<file path="src/rtl/cla_pkg.sv">
// ============================================================================
//  Module      : cla_pkg
//  Description : Shared limb width, sequencer state and result-limb record.
//  Revision    : 1.0
// ============================================================================
`default_nettype none

package cla_pkg;

    localparam int LIMB_W        = 32;
    localparam int MAX_LIMBS_DEF = 8;
    localparam int CNT_W         = $clog2(MAX_LIMBS_DEF + 1);

    typedef enum logic [0:0] {
        IDLE = 1'b0,
        BUSY = 1'b1
    } state_t;

    typedef struct packed {
        logic [LIMB_W-1:0] sum;
        logic              last;
        logic              cout;
        logic              ovf;
        logic [CNT_W-1:0]  cnt;
    } result_t;

endpackage

`default_nettype wire

</file>
<file path="src/rtl/cla32.sv">
// ============================================================================
//  Module      : cla32
//  Description : 32-bit carry-lookahead adder, 4-bit lookahead groups.
//  Revision    : 1.0
// ============================================================================
`default_nettype none

module cla32 (
    input  logic [31:0] a,
    input  logic [31:0] b,
    input  logic        cin,
    output logic [31:0] s,
    output logic        cout
);

    localparam int c_groups = 8;

    logic [31:0]         w_g;
    logic [31:0]         w_p;
    logic [31:0]         w_bc;
    logic [c_groups-1:0] w_grp_g;
    logic [c_groups-1:0] w_grp_p;
    logic [c_groups-1:0] w_gc;
    logic                w_cout;

    assign w_g = a & b;
    assign w_p = a ^ b;

    for (genvar i = 0; i < c_groups; i++) begin : g_grp
        logic [3:0] w_gg;
        logic [3:0] w_pp;
        logic       w_ci;

        assign w_gg = w_g[4*i +: 4];
        assign w_pp = w_p[4*i +: 4];
        assign w_ci = w_gc[i];

        assign w_bc[4*i]     = w_ci;
        assign w_bc[4*i + 1] = w_gg[0] | (w_pp[0] & w_ci);
        assign w_bc[4*i + 2] = w_gg[1] | (w_pp[1] & w_gg[0]) | (w_pp[1] & w_pp[0] & w_ci);
        assign w_bc[4*i + 3] = w_gg[2] | (w_pp[2] & w_gg[1]) | (w_pp[2] & w_pp[1] & w_gg[0])
                             | (w_pp[2] & w_pp[1] & w_pp[0] & w_ci);

        assign w_grp_g[i] = w_gg[3] | (w_pp[3] & w_gg[2]) | (w_pp[3] & w_pp[2] & w_gg[1])
                          | (w_pp[3] & w_pp[2] & w_pp[1] & w_gg[0]);
        assign w_grp_p[i] = &w_pp;
    end

    // Group carries chain through the per-group generate/propagate terms.
    always_comb begin
        logic c;
        c    = cin;
        w_gc = '0;
        for (int i = 0; i < c_groups; i++) begin
            w_gc[i] = c;
            c       = w_grp_g[i] | (w_grp_p[i] & c);
        end
        w_cout = c;
    end

    assign s    = w_p ^ w_bc;
    assign cout = w_cout;

endmodule

`default_nettype wire

</file>
<file path="src/rtl/cla32_limb_seq.sv">
// ============================================================================
//  Module      : cla32_limb_seq
//  Description : Multi-precision add/sub sequencer, one 32-bit limb per clock.
//  Revision    : 1.0
// ============================================================================
`default_nettype none

module cla32_limb_seq
    import cla_pkg::*;
#(
    parameter int W         = LIMB_W,
    parameter int MAX_LIMBS = MAX_LIMBS_DEF,
    parameter int CW        = $clog2(MAX_LIMBS + 1)
) (
    input  logic          clk,
    input  logic          rst,
    input  logic          in_valid,
    output logic          in_ready,
    input  logic [W-1:0]  in_a,
    input  logic [W-1:0]  in_b,
    input  logic          in_first,
    input  logic          in_last,
    input  logic          in_cin,
    input  logic          in_sub,
    output logic          out_valid,
    input  logic          out_ready,
    output logic [W-1:0]  out_sum,
    output logic          out_last,
    output logic          out_cout,
    output logic          out_ovf,
    output logic [CW-1:0] out_cnt,
    output logic          err
);

    state_t        r_state;
    logic          r_carry;
    logic          r_sub;
    logic [CW-1:0] r_cnt;
    result_t       r_res;
    logic          r_valid;
    logic          r_err;

    logic          w_accept;
    logic          w_start;
    logic          w_sub_e;
    logic [W-1:0]  w_b;
    logic          w_cin;
    logic [W-1:0]  w_s;
    logic          w_cout;
    logic          w_ovf;
    logic [CW-1:0] w_cnt_next;
    logic          w_err_now;

    assign in_ready = !r_valid || out_ready;
    assign w_accept = in_valid && in_ready;

    // A stray non-first limb in IDLE is still treated as the start of a packet.
    assign w_start  = in_first || (r_state == IDLE);
    assign w_sub_e  = w_start ? in_sub : r_sub;
    assign w_b      = w_sub_e ? ~in_b : in_b;
    assign w_cin    = w_start ? (w_sub_e ? 1'b1 : in_cin) : r_carry;

    cla32 u_cla32 (
        .a    (in_a),
        .b    (w_b),
        .cin  (w_cin),
        .s    (w_s),
        .cout (w_cout)
    );

    assign w_ovf = (in_a[W-1] == w_b[W-1]) && (w_s[W-1] != in_a[W-1]);

    assign w_cnt_next = w_start                   ? CW'(1)
                      : (r_cnt >= CW'(MAX_LIMBS)) ? CW'(MAX_LIMBS)
                      :                             r_cnt + CW'(1);

    assign w_err_now = w_accept &&
                       (((r_state == IDLE) && !in_first) ||
                        ((r_state == BUSY) &&  in_first) ||
                        ((w_cnt_next == CW'(MAX_LIMBS)) && !in_last));

    always_ff @(posedge clk or posedge rst) begin
        if (rst) begin
            r_state <= IDLE;
            r_carry <= 1'b0;
            r_sub   <= 1'b0;
            r_cnt   <= '0;
            r_res   <= '0;
            r_valid <= 1'b0;
            r_err   <= 1'b0;
        end else begin
            if (w_accept) begin
                r_res   <= '{sum: w_s, last: in_last, cout: w_cout, ovf: w_ovf,
                             cnt: CNT_W'(w_cnt_next)};
                r_valid <= 1'b1;
                r_carry <= w_cout;
                r_sub   <= w_sub_e;
                r_cnt   <= w_cnt_next;
                case (r_state)
                    IDLE:    r_state <= in_last ? IDLE : BUSY;
                    BUSY:    r_state <= in_last ? IDLE : BUSY;
                    default: r_state <= IDLE;
                endcase
            end else if (out_ready) begin
                r_valid <= 1'b0;
            end
            r_err <= r_err | w_err_now;
        end
    end

    assign out_valid = r_valid;
    assign out_sum   = r_res.sum;
    assign out_last  = r_res.last;
    assign out_cout  = r_res.cout;
    assign out_ovf   = r_res.ovf;
    assign out_cnt   = CW'(r_res.cnt);
    assign err       = r_err;

endmodule

`default_nettype wire

</file>
<file path="config.mk">
export PLATFORM = ihp-sg13g2
export DESIGN_NAME = cla32_limb_seq
export DESIGN_NICKNAME = d
export VERILOG_FILES = /design/src/rtl/cla_pkg.sv /design/src/rtl/cla32.sv /design/src/rtl/cla32_limb_seq.sv
export SDC_FILE = /design/constraint.sdc
export NUM_CORES = 1
export LEC_CHECK = 0
export BUFFER_PORTS_ARGS = -buffer_cell sg13g2_buf_4
export CAP_MARGIN = 20
export CORE_MARGIN = 24
export CORE_UTILIZATION = 50
export CTS_CLUSTER_SIZE = 6
export DETAILED_ROUTE_END_ITERATION = 8
export HOLD_SLACK_MARGIN = 0.03
export PLACE_DENSITY = 0.81
export SYNTH_ARGS = -nofsm -noshare
export SYNTH_HDL_FRONTEND = slang
export SYNTH_HIERARCHICAL = 1
export SYNTH_SLANG_ARGS = --single-unit
</file>
<file path="constraint.sdc">
create_clock -name clk -period 3.8 [get_ports clk]
set_input_delay 0.76 -clock clk [delete_from_list [all_inputs] [get_ports clk]]
set_output_delay 0.76 -clock clk [all_outputs]
set_load 0.005 [all_outputs]
</file>
==> impl_metrics.ini, run 1 <==
[floorplan]
placeable_core_region_mm2 = 0.0134
floorplan.die.width_um = 167
floorplan.initialDensity_pct = 52.4
row_count = 30
pin_count = 114
num_tap_cells = 0
die_area_mm2 = 0.0277
die_height_um = 167

[logic_synthesis]
post-synth-top-count-cell = sg13g2_xnor2_1
synth_xor_area_share_pct = 19.4
synth.avg_cell_area_um2 = 15.4
mappedNetlistArea_mm2 = 0.00702
yosys-top-cells-area = sg13g2_dfrbpq_1 30%, sg13g2_xnor2_1 10%, sg13g2_xor2_1 9.3%
post_synthesis_cell_count = 457
synth.mux.area_fraction_pct = 9.33
yosysSeqAreaShare_pct = 30.0
mapped_nets = 529
synth_compound_gate_area_share_pct = 14.6
synth-main-ff-cell = sg13g2_dfrbpq_1
synth_simple_gate_area_share_pct = 19.5
ys_seq_elements = 43
synth_top_cell_by_area = sg13g2_dfrbpq_1
synth.top_cell.area_share_pct = 30.0
synth-warning-count = 4
ys_top_cells_by_count = 49 x sg13g2_xnor2_1, 45 x sg13g2_xor2_1, 43 x sg13g2_dfrbpq_1
yosysUniqueCellTypes = 36
synth_comb_area_leader = simple AND/OR/NAND/NOR gates

[placement]
place_hpwl_mm = 13.0
io_buffers = 113
weighted_congestion_reported_at_the_end_of_routability_driven_placement = 0.601

[worst_setup_path]
cpLargestDelayFamily = compound AO/OA/AOI/OAI gates
critical_path.reg2reg.startpoint = r_state
r2r_end = out_ovf
crit_path_start_kind = primary input
worst-path-stages = 20
cpPeakStageDelay_ps = 280
timing.critical_path.to_type = register
cp_cell_sequence = buf_4 -> nor2b_2 -> mux2_2 -> buf_2 -> xor2_1 -> a22oi_1 -> nor3_1 -> a221oi_1 -> o21ai_1 -> nand4_1 -> o21ai_1 -> a21o_1 -> nand4_1 -> a21oi_2 -> o21ai_1 -> xnor2_1 -> inv_1 -> nand4_1 -> a21o_1 -> nand3_1
critical_path.max_fanout = 8
r2r_slack_ps = 730
timing.critical_path.buf_inv = 3
worst_ep_required_time_ps = 3910
rr_worst_depth = 19
timing.critical_path.arrival_ps = 3490
slowest_stage = sg13g2_xor2_1
timing.critical_path.to = out_ovf
worst_setup_path_startpoint = in_first
critical_path_class = primary input to register

[grt]
antenna_found_initial = 0
track_usage_pct = 7.45
grt_pass1_wl_mm = 24.0
globalRoute.totalOverflow = 0
grt_pass1_vias = 3599
grt_start_max_net_pins = 9

[power]
power_leakage_nw = 357
cellPowerDensity_mw_per_mm2 = 225
ir_drop_v = 0.00199

[run_status]
run_status = complete, no violations

[routing]
route.detailed.drc = 0
totalWireLength_mm = 15.3
avgViaCountPerCell = 5.94
route.antenna.remaining_nets = 0
routed-via-count = 3530
drt_pass1_iterations = 4
routed_wire_length_per_instance_um = 25.8
dr.first_iter.drc_count = 270

[final_layout]
core_occupancy_in_the_finished_layout_pct = 64.5
final_nets = 663
areaGrowthSynthToFinish_pct = 23.0
layout-drive-gt1-share_pct = 22.6
antenna_cells = 0

[sta]
worst_pin_slew_ps = 341
finalSetupTns_ps = 0
finalSetupViolations = 0
maxSlewHeadroom_pct = 86.4
worst_clock_skew_ps = 5.90
post-route-min-period_ps = 3370
fin_crit_sh_pct = 88.8
max_freq_mhz = 296
rsz0062_at_grt = false
number_of_max_fanout_violations_in_the_final_report = 0
drv_slew = 0
hold_viol = 0

[clock_tree]
cts.hold.buffers_added = 0
cts-root-buf = sg13g2_buf_4
post_cts.repair.setup_buffers = 0
path_clk_slew_ps = 40
post_cts.resized_instances = 0
tritoncts_clock_tree = built
clkLatencyLatePin_ps = 230
cts_num_sinks = 43
h-tree-depth = 3
tritoncts.num_buffers = 9
clk_path_buf_depth = 2

[job]
max_cap_viol_count = 0

[min_path]
type_of_the_worst_min_delay_path = register to register
worstHoldPathCells = 2
[through the flow]
| step | hold slack [ps] | worst slack [ps] | instances | power, mW | instance area [µm²] |
|---|---|---|---|---|---|
| finish | 291 | 425 | 594 | 1.94 | 8630 |
| global route | 311 | 187 | 594 | 2.07 | 8630 |
| CTS | 296 | 450 | 594 | 1.96 | 8630 |
| detailed placement | 283 | 196 | 580 | 1.76 | 8480 |
| global placement | 280 | 341 | 580 | 1.73 | 8480 |
| floorplan | 270 | 601 | 457 | 1.40 | 7020 |
[tightest hold or removal path: stages, from the launching register on]
cell and delay (ps):
sg13g2_dfrbpq_1 190, sg13g2_nand2_1 40, sg13g2_o21ai_1 40
[metal layers]
metal   GRT usage [%]  vias to the layer above  wire length, µm  part of all wire, %
Metal1              -                     1898                -                    -
Metal2           18.5                     1573             7960                   52
Metal3           12.0                       59             7140                   47
Metal4              0                        0              234                  1.5
Metal5              0                        -                0                    0
[flip-flops by register name, summed over array words and instances (netlist names)]
| register | flops |
|---|---|
| out_sum | 32 |
| out_cnt | 4 |
| err | 1 |
| out_cout | 1 |
| out_last | 1 |
| out_ovf | 1 |
| out_valid | 1 |
| r_state | 1 |
| r_sub | 1 |
[where the power goes]
part	total, mW	switching, mW	internal (mW)
sequential	0.926	0.0722	0.854
combinational	0.818	0.352	0.466
clock	0.199	0.107	0.0910
[cells by family (layout without fill, tap and decap cells)]
kind of cell	after synthesis	count (layout)
simple gates	147	147
mux	36	36
buf+inv	38	175
xor+xnor	94	94
compound gates	99	99
flops	43	43
[how the worst min path moves through the flow]
stage / start / end / slack, ps
2_1_floorplan: out_sum[31] / out_sum[31] / 270
4_1_cts: out_sum[31] / out_sum[31] / 300
3_3_place_gp: out_sum[31] / out_sum[31] / 280
3_5_place_dp: err / err / 280
6_report: out_sum[31] / out_sum[31] / 290
5_1_grt: err / err / 310
[layout make-up]
cell class,instances,area (µm²)
fillers,695,4760
multi-input cells,376,4420
flip-flops and latches,43,2110
repair buffers,139,1830
clock buffers,9,131
inverters,22,120
clock inverters,5,27.2
[cell usage in the layout (no fill, tap or decap), drive strengths merged, types with 13 or more instances in the layout]
master  synthesis  layout
xnor2          49      49
xor2           45      45
a21oi          28      28
buf            16     148
dfrbpq         43      43
nand2          24      24
inv            22      27
nor3           13      13
nor2           29      29
nand4          13      13
mux2           36      36
and2           14      14
a21o           15      15
o21ai          42      42
Power figures use the tool's default switching activity.
==> run 2, diff against run 1 <==
--- a/config.mk
+++ b/config.mk
@@ -12,8 +12,7 @@
 export CTS_CLUSTER_SIZE = 6
 export DETAILED_ROUTE_END_ITERATION = 8
 export HOLD_SLACK_MARGIN = 0.03
-export PLACE_DENSITY = 0.81
+export PLACE_DENSITY = 0.84
 export SYNTH_ARGS = -nofsm -noshare
 export SYNTH_HDL_FRONTEND = slang
-export SYNTH_HIERARCHICAL = 1
 export SYNTH_SLANG_ARGS = --single-unit
==> run 2 against run 1 <==
Global-route usage rose by 0.97 points. Register-to-register slack lost 170 ps. Sequential cell count unchanged. Worst setup slack got worse by 170 ps. First-iteration DRC count grew 34%. Critical path depth up 5. Power fell by 8.0%. Combinational power shrank 8.2%. Die area is 13% higher. Sequential power decreased by 11%. Largest power group unchanged.
==> impl_metrics.ini, run 2 <==
[logic_synthesis]
mapped_nets = 720
synth_comb_area_leader = simple AND/OR/NAND/NOR gates
ys_seq_elements = 43
synth-warning-count = 1
synth-main-ff-cell = sg13g2_dfrbpq_1
post_synthesis_cell_count = 648
ys_top_cells_by_count = 100 x sg13g2_o21ai_1, 87 x sg13g2_xnor2_1, 77 x sg13g2_nand2_1
yosys-top-cells-area = sg13g2_dfrbpq_1 25%, sg13g2_xnor2_1 15%, sg13g2_o21ai_1 11%
synth_simple_gate_area_share_pct = 23.3
synth.top_cell.area_share_pct = 25.4
synth.avg_cell_area_um2 = 12.8
synth.mux.area_fraction_pct = 5.27
synth_top_cell_by_area = sg13g2_dfrbpq_1
mappedNetlistArea_mm2 = 0.00829
yosysUniqueCellTypes = 35
post-synth-top-count-cell = sg13g2_o21ai_1
synth_xor_area_share_pct = 17.0
yosysSeqAreaShare_pct = 25.4
synth_compound_gate_area_share_pct = 20.5

[clock_tree]
tritoncts.num_buffers = 9
clkLatencyLatePin_ps = 240
tritoncts_clock_tree = built
clk_path_buf_depth = 2
h-tree-depth = 3
cts.hold.buffers_added = 0
path_clk_slew_ps = 60
cts-root-buf = sg13g2_buf_4
cts_num_sinks = 43

[sta]
number_of_max_fanout_violations_in_the_final_report = 0
fin_crit_sh_pct = 93.2
hold_viol = 0
drv_slew = 0
post-route-min-period_ps = 3540
max_freq_mhz = 282
final.setup.worst_slack_ps = 257
maxSlewHeadroom_pct = 82.6
finalSetupViolations = 0
rsz0062_at_grt = false
worst_clock_skew_ps = 12.2
finalSetupTns_ps = 0
worst_pin_slew_ps = 436

[power]
power_frac_clock_pct = 11.7
power_leakage_nw = 441
cellPowerDensity_mw_per_mm2 = 178
ir_drop_v = 0.00294
p_sw_mw = 0.533
combinationalPowerShare_pct = 42.0
power_report.internal_total_mw = 1.25
share_seq_of_total_power_pct = 46.3
power.switching_fraction_pct = 29.8

[final_layout]
most-common-layout-cells = 123 x sg13g2_buf_4, 100 x sg13g2_o21ai_1, 87 x sg13g2_xnor2_1
final.fill_count = 873
sequential_cell_area_mm2 = 0.00211
areaGrowthSynthToFinish_pct = 21.1
layout-drive-gt1-share_pct = 18.0
largest_reg_flops = 32
multi_input_logic_area_mm2 = 0.00549
final_nets = 841
antenna_cells = 0
core_occupancy_in_the_finished_layout_pct = 62.6
layout_commonest_cell = sg13g2_buf_4

[floorplan]
die_area_mm2 = 0.0312
row_count = 33
die_height_um = 177
placeable_core_region_mm2 = 0.0160
pin_count = 114
floorplan.initialDensity_pct = 51.7
num_tap_cells = 0
floorplan.die.width_um = 177

[worst_setup_path]
worst_ep_required_time_ps = 3910
critical_path_class = primary input to register
cell_repeated_most_along_the_worst_path = sg13g2_o21ai_1
timing.critical_path.arrival_ps = 3650
slowest_stage = sg13g2_buf_1
critical_path.reg2reg.startpoint = r_state
crit_path_start_kind = primary input
worst_setup_path_startpoint = in_first
critical_path.max_fanout = 8
cpPeakStageDelay_ps = 160
timing.critical_path.to_type = register

[routing]
route.detailed.drc = 0
dr.first_iter.drc_count = 362
totalWireLength_mm = 19.5
routed_wire_length_per_instance_um = 25.3
route.antenna.remaining_nets = 0
avgViaCountPerCell = 6.36
drt_pass1_iterations = 5
routed-via-count = 4911

[run_status]
run_status = complete, no violations

[placement]
pre_cts_slack_ps = -150
place_hpwl_mm = 16.4
weighted_congestion_reported_at_the_end_of_routability_driven_placement = 0.557
io_buffers = 113

[grt]
grt_start_max_net_pins = 9
track_usage_pct = 8.41
grt_pass1_vias = 4781
grt_pass1_wl_mm = 30.8
antenna_found_initial = 0
globalRoute.totalOverflow = 0

[min_path]
holdCritStartpoint = out_sum[11]
type_of_the_worst_min_delay_path = register to register

[job]
max_cap_viol_count = 0
-- run 2: stage by stage --
step           cell area [µm²]  hold WS (ps)  power (mW)  std cells
2_1_floorplan             8290           270        1.27        648
3_3_place_gp              9830           274        1.55        753
3_5_place_dp              9830           278        1.58        753
4_1_cts                   9990           293        1.79        767
5_1_grt                  10000           312        1.90        772
6_report                 10000           290        1.79        772
-- run 2: worst paths after layout --
path	depth (start not counted)	endpoint	slack, ps
setup / recovery	25	out_sum[31]	260
hold reg to reg	2	out_sum[11]	290
min in group asynchronous	2	out_sum[12]	800
hold / removal	2	out_sum[11]	290
setup reg to reg	23	out_sum[31]	560
max in group asynchronous	5	out_sum[30]	2160
-- run 2: cells by family after synthesis --
group,after synthesis
muxes,24
buffers and inverters,91
and+or+nand+nor,222
DFF,43
xor gates and xnor gates,97
AOI/OAI and AO/OA,171
-- run 2: final cells by class --
type / count / share of cell area [%]
Inverter: 31 / 1.68
Timing Repair Buffer: 170 / 21.1
Clock buffer: 9 / 1.30
Sequential cell: 43 / 21.0
Multi-Input combinational cell: 514 / 54.7
Clock inverter: 5 / 0.271
-- run 2: layer usage --
| metal | global-route usage [%] | vias to the layer above | routed length [µm] |
|---|---|---|---|
| Metal4 | 0.231 | 0 | 983 |
| Metal2 | 22.2 | 2231 | 10300 |
| Metal1 | - | 2475 | - |
| Metal3 | 12.4 | 205 | 8220 |
| Metal5 | 0 | - | 0 |
-- run 2: what timing repair did --
item                       4_1_cts  5_1_grt
setup buffers                    0        5
setup endpoints to repair        0        5
resized for setup                0        1
-- run 2: worst max-delay path, delay by kind of cell --
family	cells	cell delay [ps]
compound gates	11	1350
buf+inv	7	840
simple gates	7	690
-- run 2: power by group through the flow --
stage          clock network, mW  registers [mW]  logic [mW]
5_1_grt                    0.234           0.837       0.826
3_3_place_gp                   0           0.831       0.718
4_1_cts                    0.214           0.828       0.749
6_report                   0.209           0.827       0.751
2_1_floorplan                  0           0.823       0.451
3_5_place_dp                   0           0.835       0.746
==> run 3, diff against run 2 <==
--- a/config.mk
+++ b/config.mk
@@ -13,6 +13,7 @@
 export DETAILED_ROUTE_END_ITERATION = 8
 export HOLD_SLACK_MARGIN = 0.03
 export PLACE_DENSITY = 0.84
+export SETUP_SLACK_MARGIN = 0.15
 export SYNTH_ARGS = -nofsm -noshare
 export SYNTH_HDL_FRONTEND = slang
 export SYNTH_SLANG_ARGS = --single-unit
==> constraint.sdc (replaced) <==
create_clock -name clk -period 4.1 [get_ports clk]
set_input_delay 0.82 -clock clk [delete_from_list [all_inputs] [get_ports clk]]
set_output_delay 0.82 -clock clk [all_outputs]
set_load 0.005 [all_outputs]
==> run 3 against run 2 <==
Sequential share of layout area increased by 0.069 points. Sequential cell count unchanged. Register-to-register slack improved by 130 ps. Wire length decreased by 2.8%. Largest cell class unchanged. Largest power group unchanged. Highest routed layer unchanged.
==> impl_metrics.ini, run 3 (same netlist as run 2, synthesis figures left out) <==
[sta]
fin_crit_sh_pct = 91.2
number_of_max_fanout_violations_in_the_final_report = 0
hold_viol = 0
worst_pin_slew_ps = 461
max_freq_mhz = 268
rsz0062_at_grt = false
final.setup.worst_slack_ps = 363
finalSetupViolations = 0
maxSlewHeadroom_pct = 81.6
post-route-min-period_ps = 3740
drv_slew = 0
worst_clock_skew_ps = 8.29

[floorplan]
row_count = 33
pin_count = 114
placeable_core_region_mm2 = 0.0160
die_area_mm2 = 0.0312
num_tap_cells = 0
floorplan.die.width_um = 177
die_height_um = 177
floorplan.initialDensity_pct = 51.7

[routing]
wl_metal3_mm = 8.02
avgViaCountPerCell = 6.28
routed_wire_length_per_instance_um = 24.6
wirelength_metal2_mm = 10.0
dr.first_iter.drc_count = 307
route.antenna.remaining_nets = 0
drt_pass1_iterations = 4
wl_metal4_um = 903
routed-via-count = 4835
totalWireLength_mm = 19.0
route.detailed.drc = 0

[worst_setup_path]
rr_worst_depth = 22
critical_path_class = primary input to register
critical_path.max_fanout = 8
worst_setup_path_startpoint = in_first
cp_cell_sequence = buf_4 -> nor2b_2 -> mux2_2 -> buf_8 -> buf_1 -> buf_1 -> mux2_1 -> a22oi_1 -> a21oi_2 -> a221oi_1 -> and2_1 -> a21oi_2 -> a22oi_1 -> o21ai_1 -> buf_1 -> nor4_2 -> nor4_2 -> a21o_2 -> a221oi_1 -> nor4_2 -> xnor2_1 -> a221oi_1 -> mux2_1
r2r_slack_ps = 690
critical_path.reg2reg.startpoint = r_state
slowest_stage = sg13g2_mux2_2
worst_ep_required_time_ps = 4220
r2r_end = out_ovf
timing.critical_path.to_type = register
crit_path_start_kind = primary input
cpPeakStageDelay_ps = 230
timing.critical_path.to = out_ovf
timing.critical_path.arrival_ps = 3850

[power]
power_leakage_nw = 443
ir_drop_v = 0.00208
design_power_total_mw = 1.64
cellPowerDensity_mw_per_mm2 = 164

[clock_tree]
cts_num_sinks = 43
tritoncts_clock_tree = built
cts-root-buf = sg13g2_buf_4
clk_path_buf_depth = 2
h-tree-depth = 3
cts.hold.buffers_added = 0
path_clk_slew_ps = 40
tritoncts.num_buffers = 9
clkLatencyLatePin_ps = 240

[final_layout]
finalNonFillerCells = 770
areaGrowthSynthToFinish_pct = 20.7
most-common-layout-cells = 124 x sg13g2_buf_4, 100 x sg13g2_o21ai_1, 87 x sg13g2_xnor2_1
largest_reg_flops = 32
layout-drive-gt1-share_pct = 17.9
final_nets = 839
layout_commonest_cell = sg13g2_buf_4
antenna_cells = 0

[run_status]
run_status = complete, no violations

[grt]
track_usage_pct = 8.18
globalRoute.totalOverflow = 0
antenna_found_initial = 0
grt_start_max_net_pins = 9
grt_pass1_wl_mm = 29.9
grt_pass1_vias = 4628

[job]
max_cap_viol_count = 0

[min_path]
type_of_the_worst_min_delay_path = register to register

[placement]
io_buffers = 113
weighted_congestion_reported_at_the_end_of_routability_driven_placement = 0.550
place_hpwl_mm = 15.8
pre_cts_slack_ps = -12.3
dp_cell_count = 749
-- run 3: metal layers --
metal   global-route usage (%)  vias to the layer above  share of wire [%]
Metal1                       -                     2470                  -
Metal2                    21.5                     2200                 53
Metal3                    12.2                      165                 42
Metal4                   0.159                        0                4.8
Metal5                       0                        -                  0
-- run 3: worst max-delay path, delay by kind of cell --
family	cells	cell delay (ps)
buffers and inverters	5	470
AND/OR/NAND/NOR	5	580
multiplexers	3	480
AO/OA/AOI/OAI	9	1350
XOR/XNOR	1	140
-- run 3: how the worst min path moves through the flow --
stage	cells past startpoint	endpoint	from	slack (ps)
6_report	2	out_sum[11]	out_sum[11]	290
3_5_place_dp	2	out_sum[3]	out_sum[3]	280
5_1_grt	2	out_sum[11]	out_sum[11]	300
2_1_floorplan	2	out_sum[18]	out_sum[18]	270
3_3_place_gp	2	out_sum[11]	out_sum[11]	270
4_1_cts	2	out_sum[3]	out_sum[3]	290
-- run 3: cell type report --
type                    instances  area, µm²
clock buffers                   9        131
clock inverters                 5       27.2
fillers                       863       6040
inverters                      31        169
multi-input cells             514       5500
flip-flops and latches         43       2110
repair buffers                168       2070
-- run 3: through the flow --
stage / cell area, µm² / TNS, ps / util (%) / hold WS, ps
floorplan: 8290 / 0 / - / 270
global placement: 9780 / 0 / 60.9 / 274
detailed placement: 9780 / -14.3 / 60.9 / 279
CTS: 9930 / 0 / 61.9 / 291
global route: 10000 / 0 / 62.4 / 302
finish: 10000 / 0 / 62.4 / 286
-- run 3: what timing repair did --
action,in CTS,in global routing
endpoints found under the setup margin,0,4
setup buffers,0,7
resized for setup,0,4
-- run 3: power breakdown --
| part | switching (mW) | internal [mW] |
|---|---|---|
| clock network | 0.103 | 0.0844 |
| logic | 0.329 | 0.354 |
| registers | 0.0488 | 0.719 |
